<file path="config.mk">
export PLATFORM = ihp-sg13g2
export DESIGN_NAME = usd_init_seq
export DESIGN_NICKNAME = d
export VERILOG_FILES = /design/src/rtl/usd_init_seq.sv
export SDC_FILE = /design/constraint.sdc
export NUM_CORES = 1
export LEC_CHECK = 0
export ABC_AREA = 1
export BUFFER_PORTS_ARGS = -buffer_cell sg13g2_buf_1
export CAP_MARGIN = 10
export CORE_ASPECT_RATIO = 1.4
export CORE_MARGIN = 25
export CORE_UTILIZATION = 49
export DETAILED_ROUTE_END_ITERATION = 8
export GPL_TIMING_DRIVEN = 0
export PLACE_DENSITY = 0.82
export SYNTH_ARGS = -nofsm -noshare
export SYNTH_HDL_FRONTEND = slang
export SYNTH_SLANG_ARGS = --single-unit
</file>
<file path="constraint.sdc">
create_clock -name sdClk -period 1.4 [get_ports sdClk]
set_input_delay 0.07 -clock sdClk [delete_from_list [all_inputs] [get_ports sdClk]]
set_output_delay 0.07 -clock sdClk [all_outputs]
set_load 0.01 [all_outputs]
</file>
<file path="src/rtl/usd_init_seq.sv">
// usd_init_seq: SD card power-up sequencer. Walks CMD0, CMD8, the
// CMD55/ACMD41 poll loop, CMD2, CMD3 and CMD7 through the command engine,
// checks each response, retries failures and reports RCA and capacity class.
module usd_init_seq #(
  parameter int TIMEOUT_CYCLES = 1023,
  parameter int NORESP_WAIT    = 64,
  parameter int CMD_RETRY      = 3,
  parameter int POLL_MAX       = 1000,
  parameter int POLL_GAP       = 256
) (
  input  logic         sdClk,
  input  logic         sysRstN,
  input  logic         start,
  input  logic         cmdInitDone,
  input  logic         cmdDataReady,
  input  logic         cmdStatus,
  input  logic [135:0] cmdResponse,
  output logic [15:0]  cmdReg,
  output logic [31:0]  argumentReg,
  output logic         newCmd,
  output logic         commandTimeOut,
  output logic         busy,
  output logic         cardReady,
  output logic         initError,
  output logic [3:0]   errCode,
  output logic [15:0]  rca,
  output logic         ccs
);

  typedef enum logic [3:0] {
    IDLE, WAIT_ENG, ISSUE, WAIT_RSP, SETTLE, EVAL, POLL_DLY, DONE, ERROR
  } state_t;

  localparam logic [1:0] RSP_NONE = 2'b00;
  localparam logic [1:0] RSP_136  = 2'b01;
  localparam logic [1:0] RSP_48   = 2'b10;

  localparam logic [9:0] TMO_LAST  = 10'(TIMEOUT_CYCLES - 1);
  localparam logic [9:0] NR_LAST   = 10'(NORESP_WAIT - 1);
  localparam logic [9:0] GAP_LAST  = 10'(POLL_GAP - 1);
  localparam logic [9:0] POLL_LAST = 10'(POLL_MAX - 1);

  state_t      state;
  logic [2:0]  step;
  logic [1:0]  retry;
  logic [9:0]  poll;
  logic [9:0]  timer;
  logic        tmo;

  logic [5:0]  st_idx;
  logic [31:0] st_arg;
  logic [1:0]  st_type;
  logic        st_crc;
  logic [15:0] st_reg;
  logic        fail;
  logic        unused_rsp;

  // Step table: command index, argument, response type and CRC enable
  always_comb begin
    st_idx  = 6'd0;
    st_arg  = 32'h0;
    st_type = RSP_NONE;
    st_crc  = 1'b0;
    case (step)
      3'd1: begin st_idx = 6'd8;  st_arg = 32'h0000_01AA; st_type = RSP_48;  st_crc = 1'b1; end
      3'd2: begin st_idx = 6'd55; st_type = RSP_48;  st_crc = 1'b1; end
      3'd3: begin st_idx = 6'd41; st_arg = 32'h40FF_8000; st_type = RSP_48; end
      3'd4: begin st_idx = 6'd2;  st_type = RSP_136; end
      3'd5: begin st_idx = 6'd3;  st_type = RSP_48;  st_crc = 1'b1; end
      3'd6: begin st_idx = 6'd7;  st_arg = {rca, 16'h0}; st_type = RSP_48; st_crc = 1'b1; end
      default: ;
    endcase
  end

  assign st_reg = {2'b00, st_idx, 4'b0000, st_crc, 1'b0, st_type};

  // A timeout, a CRC error on a checked command or a bad CMD8 echo all fail
  assign fail = tmo | (cmdStatus & cmdReg[3]) |
                ((step == 3'd1) && (cmdResponse[19:8] != 12'h1AA));

  // Only the status fields of the response are ever inspected
  assign unused_rsp = ^{cmdResponse[135:40], cmdResponse[23:20], cmdResponse[7:0]};

  // Sequencer FSM with registered outputs
  always_ff @(posedge sdClk or negedge sysRstN) begin
    if (!sysRstN) begin
      state          <= IDLE;
      step           <= 3'd0;
      retry          <= 2'd0;
      poll           <= 10'd0;
      timer          <= 10'd0;
      tmo            <= 1'b0;
      cmdReg         <= 16'h0;
      argumentReg    <= 32'h0;
      newCmd         <= 1'b0;
      commandTimeOut <= 1'b0;
      busy           <= 1'b0;
      cardReady      <= 1'b0;
      initError      <= 1'b0;
      errCode        <= 4'd0;
      rca            <= 16'h0;
      ccs            <= 1'b0;
    end else begin
      newCmd         <= 1'b0;
      commandTimeOut <= 1'b0;
      case (state)
        IDLE, DONE, ERROR: begin
          if (start) begin
            state     <= WAIT_ENG;
            step      <= 3'd0;
            retry     <= 2'd0;
            poll      <= 10'd0;
            busy      <= 1'b1;
            cardReady <= 1'b0;
            initError <= 1'b0;
          end
        end
        WAIT_ENG: begin
          if (cmdInitDone) begin
            state       <= ISSUE;
            cmdReg      <= st_reg;
            argumentReg <= st_arg;
          end
        end
        ISSUE: begin
          newCmd <= 1'b1;
          timer  <= 10'd0;
          tmo    <= 1'b0;
          state  <= WAIT_RSP;
        end
        WAIT_RSP: begin
          if (cmdReg[1:0] == RSP_NONE) begin
            if (timer == NR_LAST) state <= EVAL;
            else if (timer != 10'h3FF) timer <= timer + 10'd1;
          end else if (cmdDataReady) begin
            // a response arriving on the terminal count beats the timeout
            state <= SETTLE;
            timer <= 10'd0;
          end else if (timer == TMO_LAST) begin
            commandTimeOut <= 1'b1;
            tmo            <= 1'b1;
            state          <= EVAL;
          end else if (timer != 10'h3FF) begin
            timer <= timer + 10'd1;
          end
        end
        SETTLE: begin
          // two cycles for the engine's CRC status to become valid
          if (timer == 10'd1) state <= EVAL;
          else timer <= timer + 10'd1;
        end
        EVAL: begin
          if (fail) begin
            if (int'(retry) < CMD_RETRY) begin
              retry <= retry + 2'd1;
              state <= WAIT_ENG;
            end else begin
              state     <= ERROR;
              errCode   <= {1'b0, step};
              initError <= 1'b1;
              busy      <= 1'b0;
            end
          end else if ((step == 3'd3) && !cmdResponse[39]) begin
            retry <= 2'd0;
            poll  <= poll + 10'd1;
            if (poll == POLL_LAST) begin
              state     <= ERROR;
              errCode   <= 4'd3;
              initError <= 1'b1;
              busy      <= 1'b0;
            end else begin
              state <= POLL_DLY;
              timer <= 10'd0;
            end
          end else begin
            retry <= 2'd0;
            if (step == 3'd3) ccs <= cmdResponse[38];
            if (step == 3'd5) rca <= cmdResponse[39:24];
            if (step == 3'd6) begin
              state     <= DONE;
              cardReady <= 1'b1;
              busy      <= 1'b0;
            end else begin
              step  <= step + 3'd1;
              state <= WAIT_ENG;
            end
          end
        end
        POLL_DLY: begin
          if (timer == GAP_LAST) begin
            step  <= 3'd2;
            state <= WAIT_ENG;
          end else begin
            timer <= timer + 10'd1;
          end
        end
        default: state <= IDLE;
      endcase
    end
  end

endmodule
</file>
### After elaboration in Yosys (flattened, before gate mapping)

Cells that the tools add are included.

* flip-flop bits (word level): 97
* bits of input ports: 142
* output and inout bits: 74
* word-level logic and storage cells: 173

* add/sub/neg operators: 4
* order comparisons: 1
* eq/ne operators: 47
* mux-type cells: 73
* bitwise operators: 5
* reductions and logical operators: 27

Operators with widths (number)
* 10-bit 2-to-1 mux: 13
* 32-bit case mux with 3 select lines: 1
* 4-bit 2-to-1 mux: 16
* 10-bit case mux with 5 select lines: 1
* 6-bit case mux with 6 select lines: 1
* 2-bit != test (second input constant): 16
* 4-bit case mux with 7 select lines: 1
* 1-bit 2-to-1 mux: 23
* 10-bit by 1-bit adder with 10-bit output (second input constant): 2
* 10-bit equality test (second input constant): 2
* 10-bit case mux with 2 select lines: 1
* 4-bit AND reduction: 5
* 3-bit 2-to-1 mux: 6
* 3-bit != test (second input constant): 6
* 4-bit by 3-bit equality test with 1-bit output (second input constant): 4
* 4-bit != test (second input constant): 4
* 5-bit AND reduction: 3
* 12-bit by 9-bit != test with 1-bit output (second input constant): 1
* 6-bit AND reduction: 2
* 10-bit by 1-bit equality test with 1-bit output (second input constant): 1
* 10-bit by 6-bit equality test with 1-bit output (second input constant): 1
* 10-bit by 8-bit equality test with 1-bit output (second input constant): 1
* 10-bit != test (second input constant): 1
* 3-bit equality test (second input constant): 3
* other kinds (28): 42

### Longest topological paths before layout

Gate-level depths: netlist of run 1.

* depth in word-level cells: 6
* gate-level depth with buffers: 13
* mapped depth without buffers: 13

### Least setup slack after synthesis of run 1

Ideal clock, no wire load.

* path type: register -> register
* start: register state[0]
* end: register rca[10]
* library setup time: 0.118 ns
* arrival time: 1.089 ns
* data required time: 1.282 ns
* setup slack: 0.193 ns
* cell stages (with the launch flop): 11
* buffers on the path: 2
* clock period less this slack: 1.207 ns
* cell sequence: dfrbpq_1 -> inv_2 -> nor3_2 -> inv_4 -> nor2_2 -> nand3_1 -> inv_2 -> nand2_2 -> buf_8 -> buf_8 -> mux2_1

* cells in the longest elaborated chain, start to end: 2

Ends and longest elaborated chain
* start, declared: RTL line 43 `state_t state;`
* start signal, assigned: RTL line 87 `state <= IDLE;`
* start signal, assigned: RTL line 109 `state <= WAIT_ENG;`
* start signal, assigned: RTL line 120 `state <= ISSUE;`
* 4-bit by 3-bit equality test with 1-bit output: RTL line 106 `case (state)`
* 4-bit AND reduction (no source line)
* end signal, assigned: RTL line 178 `if (step == 3'd5) rca <= cmdResponse[39:24];`
* end, declared: RTL line 26 `output logic [15:0] rca,`

Every way passes these cells.
A chain may end at the register's enable or synchronous reset.

### Final worst setup path of run 1

* start: register state[1]
* end: register step[2]

* cells in the longest elaborated chain, start to end: 4
* elaborated cells between the ends (all ways): 14
* those cells by class: 9 x eq/ne; 1 x mux; 4 x reduce/logical

Ends and longest elaborated chain
* 4-bit by 3-bit equality test with 1-bit output (tied with other cells): RTL line 106
* 3-bit OR reduction: RTL line 106
* 2-bit != test (no source line) / 3-bit nonzero test (equally long branches)
* 6-bit AND reduction (no source line)
* end signal, assigned: RTL line 184 `step <= step + 3'd1;`
* end, declared: RTL line 44 `logic [2:0] step;`

Several ways; a longest one is shown, not always the timed one.

==> results of run 1 <==
[how the worst max path moves through the flow]
stage	startpoint	end	slack, ps	cells past startpoint
after global routing	state[1]$_DFFE_PN0P_	step[2]$_DFFE_PN0P_	-130	12
after CTS	state[3]$_DFFE_PN0P_	rca[8]$_DFFE_PN0P_	2	12
final	state[1]$_DFFE_PN0P_	step[2]$_DFFE_PN0P_	-40	12
after detailed placement	state[1]$_DFFE_PN0P_	poll[6]$_DFFE_PN0P_	-440	13
after global placement	sysRstN	rca[3]$_DFFE_PN0P_	-810	1
after floorplan	state[0]$_DFFE_PN0P_	rca[10]$_DFFE_PN0P_	190	10
[per-layer routing]
metal | vias to the layer above | GRT usage | wire length [microns]
Metal5 | - | 0 | 27
Metal2 | 2108 | 0.229 | 10800
Metal1 | 2197 | - | -
Metal3 | 255 | 0.112 | 8090
Metal4 | 6 | 0.00248 | 1640
[placed cells by master (no fill, tap or decap), drive strengths merged, types with 12 or more instances in the layout]
master and instances:
buf 219, nand2 132, inv 85, dfrbpq 82
o21ai 57, nor2 45, nand3 25, tielo 18
mux2 16, dlygate4sd3 16, a21oi 15, nand2b 14
nor3 12
[report_power, final]
part,internal (mW),total [mW],switching [mW]
registers,3.86,4.07,0.212
logic,1.04,2.41,1.37
clock network,1.74,2.52,0.781
[what timing repair did]
action | in CTS | in global routing
hold endpoints to repair | 17 | 0
setup buffers | 17 | 35
hold buffers | 16 | 0
pin swaps | 13 | 23
gates resized for setup | 27 | 39
endpoints found under the setup margin | 43 | 50
cloned | 0 | 0
[flip-flops by register name, summed over array words and instances, names as in the netlist]
signal          count
ccs                 1
state               4
retry               2
argumentReg        18
initError           1
timer              10
busy                1
step                3
cardReady           1
newCmd              1
rca                16
errCode             3
commandTimeOut      1
tmo                 1
poll               10
cmdReg              9
[synth_stat cells, types with 2 or more instances]
| cell | instances | area share |
|---|---|---|
| nand2_1 | 125 | 0.11 |
| dfrbpq_1 | 82 | 0.51 |
| inv_1 | 62 | 0.043 |
| o21ai_1 | 57 | 0.065 |
| nor2_1 | 36 | 0.033 |
| buf_1 | 27 | 0.025 |
| nand3_1 | 25 | 0.029 |
| mux2_1 | 16 | 0.037 |
| a21oi_1 | 14 | 0.016 |
| nand2b_1 | 14 | 0.016 |
| a22oi_1 | 11 | 0.015 |
| nor2_2 | 9 | 0.012 |
| nor3_1 | 9 | 0.010 |
| nand2_2 | 7 | 0.0097 |
| inv_2 | 6 | 0.0055 |
| buf_8 | 5 | 0.015 |
| nor2b_1 | 5 | 0.0057 |
| buf_2 | 4 | 0.0046 |
| inv_4 | 3 | 0.0041 |
| nor3_2 | 3 | 0.0062 |
| xnor2_1 | 3 | 0.0055 |
| nand3b_1 | 2 | 0.0032 |
| nor4_1 | 2 | 0.0028 |
| xor2_1 | 2 | 0.0037 |
[area by class of cell]
class	count	area share
Buffer	36	0.0361
Clock buffer	17	0.0702
Clock inverter	14	0.00714
Inverter	71	0.0400
Multi-Input combinational cell	344	0.298
Sequential cell	82	0.378
Tie cell	18	0.0122
Timing Repair Buffer	182	0.158
[kinds of logic (layout without fill, tap and decap cells)]
logic type	after synthesis	in the layout	share of synthesized area
and+or+nand+nor	239	239	0.246
buffers and inverters	108	320	0.0986
AOI/OAI and AO/OA	84	84	0.100
DFF	82	82	0.509
muxes	16	16	0.0368
xor gates and xnor gates	5	5	0.00919
other	1	18	0.000919
[critical path: stages (launching register included)]
cell and delay, ps:
dfrbpq_2 210, buf_16 80, nand2_2 70, o21ai_1 130, buf_1 110, buf_1 90
buf_1 120, nand2b_1 120, buf_1 90, nand3_1 50, nor3_2 50, buf_2 100
o21ai_1 90
[per-stage QoR]
step | utilization | TNS [ps] | cells
after floorplan | - | 0 | 552
after global routing | 0.679 | -1970 | 764
after global placement | 0.552 | -64800 | 641
after detailed placement | 0.564 | -9720 | 668
final | 0.679 | -227 | 764
after CTS | 0.647 | 0 | 731
==> flow_summary.ini, run 1 <==
[hold_path]
hold_class = input pin to flop
hold_path_depth = 4
hold_start = start
hold_path_end = busy$_DFFE_PN0P_

[die]
die_x_microns = 157
core.rowCount = 39
pin_count = 216
dieArea_sq_mm = 0.0315
core_sq_mm = 0.0157
die_y_microns = 200
start_util = 0.503
nWellTaps = 0

[layout]
multi_input_area_sq_mm = 0.00318
layout.area.seq_sq_mm = 0.00403
final_layout_size_suffix_gt1_frac = 0.131
diodes = 0
area_growth_pct = 35.1
n_fill_cell = 691
fin_nets = 894
final_area_sq_mm = 0.0107

[synth]
syn_area_per_cell_sq_um = 14.8
ys_ff_latch = 82
ys_seq_area_frac = 0.509
yosys_warnings = 1
ys_types = 30
synth_cells = 535
synth-main-ff-cell = dfrbpq_1
syn_area_sq_mm = 0.00790

[global_route]
grt_overflow = 0
track_usage = 0.0824
antenna_found_initial = 0
grt_max_degree = 17
grt_pass1_wl_mm = 28.7
grt_pass1_vias = 4183

[pwr]
p_leak_nw = 406
vdd_drop_max_mv = 7.74
power.total_mw = 9.00
p_per_area_mw_per_mm2 = 843

[sta]
rsz0062_at_grt = yes
hold_violations = 0
fin_ws_ps = -43.2
hold_slack_ps = 63.6
post-route-period-util = 1.03
max_freq_ghz = 0.693
final_max_slew_viol_count = 0
drv_fanout = 1
fin_worst_skew_ps = 13.4
fin_crit_ps = 1440
finalSetupViolations = 11
maxSlewHeadroom = 0.848
max_slew.worst_pin.slew_ps = 382

[routing]
antenna_left = 0
avgRoutedWirePerCell_microns = 27.0
drt_iter0_drc = 370
first_pass_iters = 5
viasPerCell = 5.98
via_count = 4566
drcViolationCount = 0
drt_wl_total_mm = 20.6

[placed_design]
portBuffers = 89
placed_area_sq_mm = 0.00886
gp_congestion = 0.593
dp_slack_ps = -443
dp_hpwl_mm = 13.9

[worst_setup_path]
ff2ff_setup_slack_ps = -40
cp.arrival_ps = 1600
critical_path_class = flop to flop
cp-end-kind = flop
critPathLaunchType = flop
cp.required_ps = 1560
r2r-end = step[2]$_DFFE_PN0P_
ff2ff_path_depth = 12
path_max_fanout = 7
r2r_start = state[1]$_DFFE_PN0P_

[cts]
clock-sinks = 82
clk_pin_slew_ps = 30
htreeDepth = 4
ctsRootBufferMaster = buf_8
cts_tree = done
clock_path_buffers = 2
worstSkewPairLatency_ps = 300
numCtsBuffers = 17

[outcome]
status = complete, but fails checks
violations = max-fanout violations, negative setup slack

[flow_run]
cap_violations = 0
Note: power is estimated with default switching activity, not from simulation.
==> run 2, diff against run 1 <==
Settings changed: PLACE_DENSITY 0.82 to 0.94.
==> flow_summary.ini, run 2 (same netlist as run 1, synthesis figures left out) <==
[placed_design]
placed_area_sq_mm = 0.00887
dp_slack_ps = -454
portBuffers = 89
gp_congestion = 0.605
dp_hpwl_mm = 14.7
placed_cells = 669

[sta]
fin_ws_ps = -199
finalSetupViolations = 50
fin_crit_ps = 1600
final_max_slew_viol_count = 0
drv_fanout = 1
post-route-period-util = 1.14
rsz0062_at_grt = yes
max_freq_ghz = 0.625
maxSlewHeadroom = 0.831
fin_worst_skew_ps = 6.66
hold_violations = 0
max_slew.worst_pin.slew_ps = 424

[layout]
stdcell_count = 779
area_growth_pct = 36.8
largest_reg_flops = 18
final_area_sq_mm = 0.0108
fin_util = 0.687
final_layout_size_suffix_gt1_frac = 0.149
largest_registers = argumentReg (18), rca (16)
layout_commonest_cell = buf_1
final_cell_mix = buf_1 (182), nand2_1 (118), dfrbpq_1 (77)
n_fill_cell = 593
fin_nets = 909
diodes = 0
largest-register = argumentReg

[cts]
ctsRootBufferMaster = buf_8
clk_pin_slew_ps = 30
clock-sinks = 82
cts_tree = done
worstSkewPairLatency_ps = 300
numCtsBuffers = 17
clock_path_buffers = 2
htreeDepth = 4

[pwr]
vdd_drop_max_mv = 25.8
power.total_mw = 9.39
p_per_area_mw_per_mm2 = 870
p_leak_nw = 416

[worst_setup_path]
cp.required_ps = 1560
critPathLaunchType = flop
cp-end-kind = flop
path_max_fanout = 6
cp.arrival_ps = 1760
critical_path_class = flop to flop

[global_route]
grt_pass1_wl_mm = 35.5
track_usage = 0.104
grt_pass1_vias = 4614
antenna_found_initial = 0
grt_max_degree = 17
grt_overflow = 0

[die]
start_util = 0.503
dieArea_sq_mm = 0.0315
pin_count = 216
nWellTaps = 0
die_x_microns = 157
die_y_microns = 200
core.rowCount = 39
core_sq_mm = 0.0157

[flow_run]
cap_violations = 0

[routing]
drcViolationCount = 0
first_pass_iters = 5
drt_iter0_drc = 573
drt_wl_total_mm = 26.9
viasPerCell = 6.77
via_count = 5272
antenna_left = 0
avgRoutedWirePerCell_microns = 34.6

[outcome]
status = complete, but fails checks
violations = max-fanout violations, negative setup slack

[hold_path]
hold_class = input pin to flop
run 2: worst paths after layout:
| check | startpoint | endpoint | slack [ps] | depth (start not counted) |
|---|---|---|---|---|
| worst max register to register | state[0]$_DFFE_PN0P_ | rca[0]$_DFFE_PN0P_ | -200 | 12 |
| min in group asynchronous | sysRstN | argumentReg[18]$_DFFE_PN0P_ | 200 | 2 |
| max in group asynchronous | sysRstN | argumentReg[19]$_DFFE_PN0P_ | 580 | 4 |
| worst max-delay path | state[0]$_DFFE_PN0P_ | rca[0]$_DFFE_PN0P_ | -200 | 12 |
| worst min register to register | busy$_DFFE_PN0P_ | busy$_DFFE_PN0P_ | 300 | 2 |
| worst min-delay path | cmdResponse[24] | rca[0]$_DFFE_PN0P_ | 60 | 2 |
run 2: final cells by class:
class                      instances  area (sq um)  area share
clock buffer                      17           749      0.0694
timing repair buffer             198          1810       0.168
buffer                            35           376      0.0348
clock inverter                    14          76.2     0.00706
tie                               18           131      0.0121
sequential                        82          4030       0.373
inverter                          71           432      0.0400
multi-input combinational        344          3200       0.296
run 2: per-stage QoR:
step,hold slack [ps],setup TNS (ps)
3_3_place_gp,264,-59960
4_1_cts,2.45,0
3_5_place_dp,266,-11160
6_report,59.4,-5000
5_1_grt,23.0,-6900
2_1_floorplan,167,0
run 2: critical path: stages, from the launching register on:
cell and delay, ps:
dfrbpq_2 230, buf_2 110, inv_4 30, nor3_2 170, inv_4 60, nor2_2 110, buf_1 100, nand3_1 130
inv_2 70, nand2_2 80, buf_8 100, buf_2 100, mux2_1 180
run 2: metal layers:
layer	part of all wire	track usage	wire [microns]	up-vias
Metal1	-	-	-	2215
Metal2	0.47	0.281	12500	2450
Metal3	0.35	0.123	9340	588
Metal4	0.18	0.0333	4960	19
Metal5	0.0038	0	102	-
run 2: report_power, final:
group | switching [mW] | internal [mW] | total (mW)
sequential | 0.256 | 3.86 | 4.11
clock | 0.866 | 1.74 | 2.61
combinational | 1.62 | 1.06 | 2.67
total | 2.74 | 6.65 | 9.39
run 2: timing repair:
action | in CTS | in global routing
setup buffers | 26 | 49
resized for setup | 32 | 42
setup endpoints to repair | 64 | 55
pin swaps | 13 | 19
endpoints found under the hold margin | 15 | 1
hold buffers | 14 | 1
cloned | 0 | 0
